--- config.mk ---
export PLATFORM = asap7
export DESIGN_NAME = l2_arbiter
export DESIGN_NICKNAME = d
export VERILOG_FILES = /design/src/rtl/l2_arbiter.sv
export SDC_FILE = /design/constraint.sdc
export NUM_CORES = 1
export LEC_CHECK = 0
export ABC_AREA = 1
export BUFFER_PORTS_ARGS = -buffer_cell BUFx4_ASAP7_75t_R
export CAP_MARGIN = 10
export CELL_PAD_IN_SITES_DETAIL_PLACEMENT = 1
export CELL_PAD_IN_SITES_GLOBAL_PLACEMENT = 2
export CORE_ASPECT_RATIO = 1.5
export CORE_MARGIN = 2
export CORE_UTILIZATION = 33
export CORNER = WC
export DETAILED_ROUTE_END_ITERATION = 10
export PLACE_DENSITY = 0.92
export SYNTH_ARGS = -nofsm -noshare
export SYNTH_HDL_FRONTEND = slang
export SYNTH_SLANG_ARGS = --single-unit
--- constraint.sdc ---
# times in ps, capacitances in fF
create_clock -name clk -period 470 [get_ports clk]
set_input_delay 94 -clock clk [delete_from_list [all_inputs] [get_ports clk]]
set_output_delay 94 -clock clk [all_outputs]
set_load 10 [all_outputs]
--- src/rtl/l2_arbiter.sv ---
// Two-requester arbiter sharing one L2 port between the L1 I-cache and L1 D-cache.
// Define L2ARB_DPRIO_EN for fixed D-side priority on ties; default build is round-robin.
module l2_arbiter #(
    parameter int ADDR_W = 8,
    parameter int DATA_W = 32
) (
    input  logic              clk,
    input  logic              rst,
    input  logic              i_req,
    input  logic [ADDR_W-1:0] i_addr,
    output logic              i_ack,
    input  logic              d_req,
    input  logic              d_we,
    input  logic [ADDR_W-1:0] d_addr,
    input  logic [DATA_W-1:0] d_wdata,
    output logic              d_ack,
    output logic [DATA_W-1:0] rdata,
    output logic              l2_req,
    output logic              l2_we,
    output logic [ADDR_W-1:0] l2_addr,
    output logic [DATA_W-1:0] l2_wdata,
    input  logic              l2_ack,
    input  logic [DATA_W-1:0] l2_rdata,
    output logic              busy
);

    typedef enum logic [1:0] {
        IDLE  = 2'd0,
        ISSUE = 2'd1,
        RESP  = 2'd2
    } state_t;

    state_t            state_q;
    state_t            state_nxt;
    logic              own_d_q;
    logic              we_q;
    logic [ADDR_W-1:0] addr_q;
    logic [DATA_W-1:0] wdata_q;
    logic [DATA_W-1:0] rdata_q;
    logic              grant_any;
    logic              grant_d;
    logic              tie_to_d;

`ifdef L2ARB_DPRIO_EN
    assign tie_to_d = 1'b1;
`else
    // Remembers which side was latched last; reset value means "I served last".
    logic last_d_q;

    always_ff @(posedge clk) begin
        if (rst) begin
            last_d_q <= 1'b0;
        end else if (grant_any) begin
            last_d_q <= grant_d;
        end
    end

    assign tie_to_d = ~last_d_q;
`endif

    always_comb begin
        state_nxt = state_q;
        grant_any = 1'b0;
        grant_d   = 1'b0;
        case (state_q)
            IDLE: begin
                if (i_req || d_req) begin
                    grant_any = 1'b1;
                    grant_d   = d_req && (!i_req || tie_to_d);
                    state_nxt = ISSUE;
                end
            end
            ISSUE: begin
                if (l2_ack) begin
                    state_nxt = RESP;
                end
            end
            RESP:    state_nxt = IDLE;
            default: state_nxt = IDLE;
        endcase
    end

    always_ff @(posedge clk) begin
        if (rst) begin
            state_q <= IDLE;
        end else begin
            state_q <= state_nxt;
        end
    end

    // Request latch and read-data capture; the I-side is read-only so its write fields are forced to zero.
    always_ff @(posedge clk) begin
        if (rst) begin
            own_d_q <= 1'b0;
            we_q    <= 1'b0;
            addr_q  <= '0;
            wdata_q <= '0;
            rdata_q <= '0;
        end else begin
            if (grant_any) begin
                own_d_q <= grant_d;
                we_q    <= grant_d & d_we;
                addr_q  <= grant_d ? d_addr : i_addr;
                wdata_q <= grant_d ? d_wdata : '0;
            end
            if (state_q == ISSUE && l2_ack) begin
                rdata_q <= l2_rdata;
            end
        end
    end

    assign l2_req   = (state_q == ISSUE);
    assign l2_we    = we_q;
    assign l2_addr  = addr_q;
    assign l2_wdata = wdata_q;
    assign i_ack    = (state_q == RESP) && !own_d_q;
    assign d_ack    = (state_q == RESP) && own_d_q;
    assign rdata    = rdata_q;
    assign busy     = (state_q != IDLE);

endmodule

# Word level (Yosys, flattened, before mapping)
# Cells that the tools add are included.
# Widths: inputs -> output; s select.
# op_classes
add_sub_neg	0
div_mod_pow	0
bitwise	2
order_cmp	0
n_mux	9
n_shift	0
n_mul	0
n_eq_ne	4
n_reduce_logical	11
# ops
cell	n
$mux 32	1
$mux 8	1
$logic_and 1x1->1	4
$mux 1	4
$mux 2	2
$pmux 2 s2	1
$eq 2x1->1 const B	1
$eq 2x2->1 const B	1
$logic_not 1->1	2
$logic_not 2->1	1
$logic_or 1x1->1	2
$ne 2x1->1 const B	1
$ne 2x2->1 const B	1
$reduce_and 2->1	1
$reduce_bool 2->1	1
$and 1x1->1	1
$not 1->1	1
# word_totals
elab_cells	32
out_inout_bits	77
ram_bits	0
n_memories	0
ff_bits	76
mem_bits_ro	0
in_bits	86
latchBits	0

# Longest topological paths before layout
# Gate-level depths: netlist of the first run.
# logic_depth
ltp_word	6
depth_mapped	6
ltp_nobuf	5

# Least setup slack after synthesis of the first run
# OpenSTA, ideal clock, no wires.
# synth_path
kind	reg2reg
start	register state_q[0]
end	register wdata_q[18], in the netlist l2_wdata[18]
stages_incl_launch_ff	7
period_less_slack_ps	382.6
slack_ps	87.4
setup_time_ps	29.9
t_required_ps	440.1
path_buffers	1
t_arrival_ps	352.7
path_cell_list	DFFHQNx1 > NAND2x2 > NOR2x2 > INVx5 > BUFx6f > NAND2x1 > AOI21x1
# synth_via
elab_chain_len	3
word_cells_on_any_way	4
classes_between	mux (3); reduce/logical (1)
# synth_lines
element	line_no	source
start, declared	33	state_t state_q;
start signal, assigned	87	state_q <= state_nxt;
$logic_not 2->1 *	65	case (state_q)
$mux 1	65	
$mux 32	104	wdata_q <= grant_d ? d_wdata : '0;
end signal, assigned	104	
end, declared	38	logic [DATA_W-1:0] wdata_q;
# Mark *: on every way between the ends. The rest lies on a longest branch, timed or not.
# A chain may end at the register's enable or synchronous reset.

# Worst setup path after layout of the first run
# layout_path
start	register state_q[1]
end	output port l2_req
# layout_via
elab_chain_len	1
# layout_lines
element	line_no	source
$eq 2x1->1	112	assign l2_req = (state_q == ISSUE);
end, declared	18	output logic l2_req,
# Every way passes these cells.

==> flow_summary.toml, run 1 <==
[timing]
tns_ps = 0
final-setup-viol-count = 0
max_freq_mhz = 2352
finalClockSkew_ps = 5.185
rsz0062_at_grt = "false"
period_share = 0.9048
slew_violations = 0
tightest_slew_ps = 181.9
period_needed_ps = 425.2
slew_headroom = 0.4317
final_hold_viol_count = 0

[synthesis]
synth-simple-area-share = 0.1944
synth-xor-area-share = 0
synth_area_leader_cell = "DFFHQNx1"
syn_area_sq_um = 54.24
synth_top_cell_area_share = 0.4086
yosys.cell_count.top_type = "INVx1"
synth_compound_area_frac = 0.2575
yosys-top-cells-count = "INVx1 (110), AOI21x1 (83), DFFHQNx1 (76)"
syn-instance-count = 426
synthFlopType = "DFFHQNx1"
synth_fa_ha_area_frac = 0
yosysWarnings = 1
synth_seq_area_share = 0.4086
avgSynthCellArea_sq_um = 0.1273
synth_cell_types = 19
synth_comb_area_leader = "compound AO/OA/AOI/OAI gates"
ys_top_cells_by_area = "DFFHQNx1 (41%), AOI21x1 (18%), NAND3x1 (12%), INVx1 (8.9%), OA21x2 (6.0%)"
synth-seq-cells = 76
syn_nets = 512
ys_async_sr_fraction = 0

[drt]
wl_m2_um = 480
vias_per_cell = 5.708
drt_wl_total_um = 1484
drc = 0
wl_per_cell_um = 2.132
drtPass1Iterations = 5
postRouteAntennaNets = 0
wl_m3_um = 667
wl_m4_um = 194
dr_total_vias = 3973
drtIter0Drc = 72

[floorplanning]
coreArea_sq_um = 159.6
pin_count = 163
die_w_um = 14.47
initial_core_util = 0.3399
die_h_um = 19.70
rows = 57
die-area_sq_um = 285.0

[layout]
fin_cells = 696
nets = 663
drive_gt1_frac = 0.3814
area_growth_pct = 38.84
antenna_cells = 0
final_area_sq_um = 75.31

[critical_path]
r2r_start = "state_q[0]"
cp-startpoint = "state_q[1]"
start_kind = "flip-flop"
reg2reg_slack_ps = 70
worstPathRequired_ps = 376
crit_arrival_ps = 331
crit_type = "reg2out"
reg2reg_depth = 5
worstSetupEndpointType = "output port"
crit_path_max_fanout = 3

[clocking]
cts_buffer_depth = 2
cts_resized = 0
root_buffer = "BUFx4"
cts_tree = "built"
cts.sinks = 76
numCtsBuffers = 9
clk_latency_ps = 91
cts.clk_slew.worst_paths_ps = 36
hold_buffers = 0
h-tree-depth = 3
postCtsSetupBuffers = 0

[place]
hpwl_um = 1183
io_buffers = 162
postPlaceCellArea_sq_um = 72.29
place_inst = 680
place_congestion = 0.5508

[grt]
grt_pass1_vias = 4213
grt_usage = 0.06298
grt_remaining_overflow = 0
grt_pass1_wl_um = 2264
grt_max_degree = 65

[outcome]
status = "completed"

[power_and_ir_drop]
p_int_mw = 0.3180
power.switching_mw = 0.1499
clkPwrFrac = 0.336
p_leak_nw = 990.4
peakVddDrop_v = 0.002533
powerDensity_nw_per_um2 = 6226
switching_share = 0.3197
power_frac_comb = 0.302
finalPower_mw = 0.4689
p_seq_frac = 0.362

[min_path]
whs_path_depth = 2
min-delay-start = "l2_ack"
hp-class = "in2reg"

[flow_run]
cap_violations = 0
## registers in the layout, indices dropped and copies added, names as in the netlist
signal,count
rdata,32
l2_addr,8
l2_wdata,32
l2_we,1
state_q,2
own_d_q,1
## critical path, stage by stage, from the launching register on
cell and delay, ps:
DFFHQNx1 103, INVx1 38, NOR2x1 31, BUFx4 66
## path summary, 6_finish.rpt
check                       to
setup / recovery        l2_req
hold / removal      state_q[1]
setup reg to reg  l2_wdata[22]
hold reg to reg      rdata[19]
## cells by family after synthesis
logic type / count (synthesis)
flip-flops: 76
AO/OA/AOI/OAI: 124
AND/OR/NAND/NOR: 85
buffers and inverters: 141
## layout make-up
cell class	instances	area, sq um
Timing Repair Buffer	168	17.25
Sequential cell	76	22.16
Multi-Input combinational cell	209	24.51
Clock inverter	1	0.07290
Inverter	113	5.045
Tap cell	114	3.324
Fill cell	1066	84.26
Clock buffer	15	2.945
## metal layers
metal  GRT usage  vias up  part of all wire
M7             0        -                 0
M6             0        0                 0
M5       0.03692        0             0.095
M4       0.04755      102              0.13
M3        0.1219      215              0.45
M2        0.1052     2045              0.32
M1             -     1611                 -
## cell usage in the layout, fill, tap and decap left out, drive strengths merged
master  netlist  layout
BUF          28     183
INV         113     114
AOI21        83      83
DFFHQN       76      76
NAND3        41      41
NAND2        36      36
OA21         32      32
OAI21         8       8
AND3          4       4
NOR2          3       3
AO21          1       1
AND2          1       1
## through the flow
stage / hold slack (ps) / util / setup slack, ps
after floorplan: 97.91 / - / 87.36
after global placement: 100.9 / 0.4530 / 81.31
after detailed placement: 100.9 / 0.4530 / 75.44
after CTS: 34.82 / 0.4719 / 38.35
after global routing: 31.85 / 0.4719 / 27.10
final: 39.00 / 0.4719 / 44.76
## power groups by stage
stage	registers, mW	logic (mW)	clock network, mW
floorplan	0.175	0.103	0
global placement	0.176	0.142	0
detailed placement	0.176	0.143	0
CTS	0.170	0.144	0.160
global route	0.170	0.147	0.164
finish	0.170	0.142	0.158
Note: power is estimated with default switching activity, not from simulation.
==> run 2, diff against run 1 <==
--- a/config.mk
+++ b/config.mk
@@ -12,10 +12,11 @@
 export CELL_PAD_IN_SITES_GLOBAL_PLACEMENT = 2
 export CORE_ASPECT_RATIO = 1.5
 export CORE_MARGIN = 2
-export CORE_UTILIZATION = 33
+export CORE_UTILIZATION = 30
 export CORNER = WC
 export DETAILED_ROUTE_END_ITERATION = 10
-export PLACE_DENSITY = 0.92
+export PLACE_DENSITY = 0.86
+export REMOVE_ABC_BUFFERS = 1
 export SYNTH_ARGS = -nofsm -noshare
 export SYNTH_HDL_FRONTEND = slang
 export SYNTH_SLANG_ARGS = --single-unit
==> constraint.sdc (replaced) <==
# times in ps, capacitances in fF
create_clock -name clk -period 480 [get_ports clk]
set_input_delay 96 -clock clk [delete_from_list [all_inputs] [get_ports clk]]
set_output_delay 96 -clock clk [all_outputs]
set_load 10 [all_outputs]
==> run 2 against run 1 <==
Combinational power decreased by 3%. Total power down 12%. Register-to-register slack improved by 9 ps. Sequential share of layout area increased by 0.37 points. Clock skew grew 0.45 ps. Utilization decreased by 5.1 points. Clock-buffer cell count down 1. Sequential cell count stayed put. Sequential power is 2% lower. Largest power group unchanged. Critical path depth unchanged. Global-route usage is 0.61 points lower.
==> flow_summary.toml, run 2 (synthesized netlist as in run 1, its figures left out) <==
[outcome]
status = "completed"

[clocking]
cts.sinks = 76
clk_latency_ps = 91
cts_buffer_depth = 2
cts.clk_slew.worst_paths_ps = 35
hold_buffers = 0
postCtsSetupBuffers = 0
root_buffer = "BUFx4"
cts_tree = "built"
h-tree-depth = 3
cts_resized = 0
numCtsBuffers = 9

[critical_path]
critPathTopFamily = "flip-flops"
crit_arrival_ps = 342
max_stage_delay_ps = 103
start_kind = "flip-flop"
crit_path_max_fanout = 3
worstPathRequired_ps = 384
path_buf_inv = 2
worst_path_max_delay_cell = "DFFHQNx1"
crit_chain = "INVx1 -> AND3x1 -> BUFx4"
crit_type = "reg2out"
worstSetupEndpointType = "output port"

[timing]
final-setup-viol-count = 0
period_needed_ps = 437.8
slew_violations = 0
slew_headroom = 0.4447
finalWorstSetupSlack_ps = 42.24
period_share = 0.9120
final_hold_viol_count = 0
rsz0062_at_grt = "false"
max_freq_mhz = 2284
finalClockSkew_ps = 5.633
tightest_slew_ps = 177.7

[place]
io_buffers = 162
dp_slack_ps = 71.09
place_congestion = 0.5699
hpwl_um = 1159
postPlaceCellArea_sq_um = 72.40

[min_path]
hp-class = "in2reg"

[floorplanning]
die-area_sq_um = 306.6
die_w_um = 14.98
die_h_um = 20.47
initial_core_util = 0.3069
coreArea_sq_um = 176.7
pin_count = 163
rows = 60

[grt]
grt_pass1_wl_um = 2199
grt_remaining_overflow = 0
grt_usage = 0.05692
grt_max_degree = 65
grt_pass1_vias = 4201

[layout]
nets = 664
final_util = 0.4209
final_area_sq_um = 74.37
drive_gt1_frac = 0.3825
fillers = 1158
layout.cells.most_common = "BUFx4"
area_growth_pct = 37.12
ff_latch_area_sq_um = 22.16
multi_input_area_sq_um = 24.51
antenna_cells = 0
final_cell_mix = "BUFx4 (171), INVx1 (110), AOI21x1 (83), DFFHQNx1 (76), NAND3x1 (41)"

[drt]
drt_wl_total_um = 1450
drtIter0Drc = 71
wl_m4_um = 180
wl_m3_um = 658
postRouteAntennaNets = 0
vias_per_cell = 5.605
wl_per_cell_um = 2.063
dr_total_vias = 3940
drtPass1Iterations = 4
drc = 0
wl_m2_um = 464

[power_and_ir_drop]
powerDensity_nw_per_um2 = 5551
peakVddDrop_v = 0.001893
p_leak_nw = 962.2

[flow_run]
cap_violations = 0
run 2: cell types whose count changed in the layout (fill, tap and decap cells not counted), sizes merged:
cell | previous run | this run
INV | 114 | 115
run 2: where the power goes:
group | total (mW) | internal (mW) | switching, mW
clock network | 0.109 | 0.0570 | 0.0515
logic | 0.138 | 0.0479 | 0.0895
registers | 0.166 | 0.163 | 0.00331
total | 0.413 | 0.268 | 0.144
run 2: cell type report:
| cell class | count | area share |
|---|---|---|
| clock buffer | 14 | 0.02450 |
| clock inverter | 2 | 0.001960 |
| inverter | 113 | 0.06783 |
| multi-input combinational | 209 | 0.3295 |
| sequential | 76 | 0.2980 |
| tap | 120 | 0.04705 |
| timing repair buffer | 169 | 0.2311 |
run 2: per-layer routing:
layer	share of wire	GRT usage	vias to the layer above
M7	0	0	-
M2	0.32	0.09321	1991
M6	0	0	0
M1	-	-	1613
M4	0.12	0.04125	111
M3	0.45	0.1128	223
M5	0.10	0.03381	2
run 2: final timing paths:
path / start / to / slack [ps] / cells after the start
setup / recovery: state_q[1] / d_ack / 42 / 3
hold / removal: l2_ack / state_q[1] / 41 / 2
setup reg to reg: state_q[0] / l2_addr[1] / 79 / 5
hold reg to reg: rdata[7] / rdata[7] / 101 / 2
run 2: stage by stage:
stage               power [mW]  setup TNS (ps)  std cells  hold WS [ps]
floorplan               0.2654           -7563        398         87.32
global placement        0.3106               0        687         101.0
detailed placement      0.3120               0        687         100.6
CTS                     0.4181               0        703         37.90
global route            0.4265               0        703         35.28
finish                  0.4128               0        703         41.30
==> run 3, diff against run 2 <==
--- a/config.mk
+++ b/config.mk
@@ -14,9 +14,11 @@
 export CORE_MARGIN = 2
 export CORE_UTILIZATION = 30
 export CORNER = WC
+export CTS_BUF_LIST = BUFx8_ASAP7_75t_R BUFx16f_ASAP7_75t_R
 export DETAILED_ROUTE_END_ITERATION = 10
 export PLACE_DENSITY = 0.86
 export REMOVE_ABC_BUFFERS = 1
+export SLEW_MARGIN = 20
 export SYNTH_ARGS = -nofsm -noshare
 export SYNTH_HDL_FRONTEND = slang
 export SYNTH_SLANG_ARGS = --single-unit
==> run 3 against run 2 <==
Non-clock buffer count unchanged. Sequential cell count stayed put. Global-route usage about the same. Clock power grew 12%. Critical path depth unchanged. Maximum frequency up 5.7%. Final area increased by 0.53%. Clock-buffer cell count down 3. First-iteration DRC count increased by 13%. Sequential share of layout area fell by 0.16 points. Combinational power is essentially flat. Register-to-register slack gained 3 ps.
==> flow_summary.toml, run 3 (synthesized netlist as in run 1, its figures left out) <==
[layout]
antenna_cells = 0
nets = 664
final_cell_mix = "BUFx4 (162), INVx1 (112), AOI21x1 (83), DFFHQNx1 (76), NAND3x1 (41)"
fillers = 1148
drive_gt1_frac = 0.3791
layout.cells.most_common = "BUFx4"
final_util = 0.4231
area_growth_pct = 37.85

[drt]
drc = 0
dr_total_vias = 3948
wl_per_cell_um = 2.063
drt_wl_total_um = 1450
postRouteAntennaNets = 0
drtIter0Drc = 80
vias_per_cell = 5.616
drtPass1Iterations = 4

[timing]
slew_headroom = 0.4442
finalWorstSetupSlack_ps = 65.75
slew_violations = 0
tightest_slew_ps = 177.9
finalClockSkew_ps = 3.562
final_hold_viol_count = 0
period_needed_ps = 414.2
max_freq_mhz = 2414
final-setup-viol-count = 0
rsz0062_at_grt = "false"
period_share = 0.8630

[grt]
grt_remaining_overflow = 0
grt_usage = 0.05697
grt_pass1_vias = 4199
grt_max_degree = 65
grt_pass1_wl_um = 2199

[floorplanning]
rows = 60
pin_count = 163
die_w_um = 14.98
initial_core_util = 0.3069
die_h_um = 20.47
die-area_sq_um = 306.6
coreArea_sq_um = 176.7

[clocking]
cts.clk_slew.worst_paths_ps = 23
numCtsBuffers = 9
cts.sinks = 76
root_buffer = "BUFx8"
hold_buffers = 0
cts_buffer_depth = 2
clk_latency_ps = 75
postCtsSetupBuffers = 0
h-tree-depth = 3
cts_resized = 0
cts_tree = "built"

[critical_path]
crit_type = "reg2out"
max_stage_delay_ps = 99
crit_path_max_fanout = 3
worstPathRequired_ps = 384
worst_path_max_delay_cell = "DFFHQNx1"
crit_arrival_ps = 318
critPathTopFamily = "flip-flops"
crit_chain = "INVx1 -> AND3x1 -> BUFx4"
worstSetupEndpointType = "output port"
start_kind = "flip-flop"
path_buf_inv = 2

[power_and_ir_drop]
powerDensity_nw_per_um2 = 5718
p_leak_nw = 970.9
p_seq_frac = 0.391
peakVddDrop_v = 0.001854
clkPwrFrac = 0.286
p_int_mw = 0.2801
switching_share = 0.3426
power.switching_mw = 0.1465
power_frac_comb = 0.323

[place]
dp_slack_ps = 71.09
place_congestion = 0.5699
io_buffers = 162
hpwl_um = 1159

[min_path]
hp-class = "in2reg"

[flow_run]
cap_violations = 0

[outcome]
status = "completed"
run 3: final timing paths:
path	startpoint	endpoint	slack [ps]	depth (start not counted)
worst max-delay path	state_q[1]	d_ack	66	3
worst min-delay path	l2_ack	state_q[1]	61	2
worst max register to register	state_q[0]	l2_wdata[4]	82	5
worst min register to register	rdata[7]	rdata[7]	101	2
run 3: power by group through the flow:
stage	logic [mW]	clock network, mW	registers (mW)
2_1_floorplan	0.0937	0	0.172
3_3_place_gp	0.139	0	0.172
3_5_place_dp	0.140	0	0.172
4_1_cts	0.140	0.125	0.167
5_1_grt	0.144	0.129	0.168
6_report	0.138	0.122	0.167
run 3: metal layers:
layer	wire length [um]	global-route usage
M2	467	0.09355
M3	655	0.1124
M4	180	0.04240
M5	146	0.03303
M6	0	0
M7	0	0
run 3: metrics by stage:
step           cells  total power [mW]  cell area, sq um  hold slack [ps]  setup TNS [ps]
6_report         703            0.4275             74.77            60.99               0
5_1_grt          703            0.4409             74.77            57.65               0
4_1_cts          703            0.4327             74.77            58.69               0
3_5_place_dp     687            0.3120             72.40            100.6               0
3_3_place_gp     687            0.3106             72.40            101.0               0
2_1_floorplan    398            0.2654             51.70            87.32           -7563
run 3: area by class of cell:
type	instances	area, sq um	area share
flip-flops and latches	76	22.16	0.2964
well taps	120	3.499	0.04680
inverters	113	5.045	0.06747
repair buffers	169	17.19	0.2299
clock inverters	5	0.2916	0.003900
multi-input cells	209	24.51	0.3278
clock buffers	11	2.070	0.02769
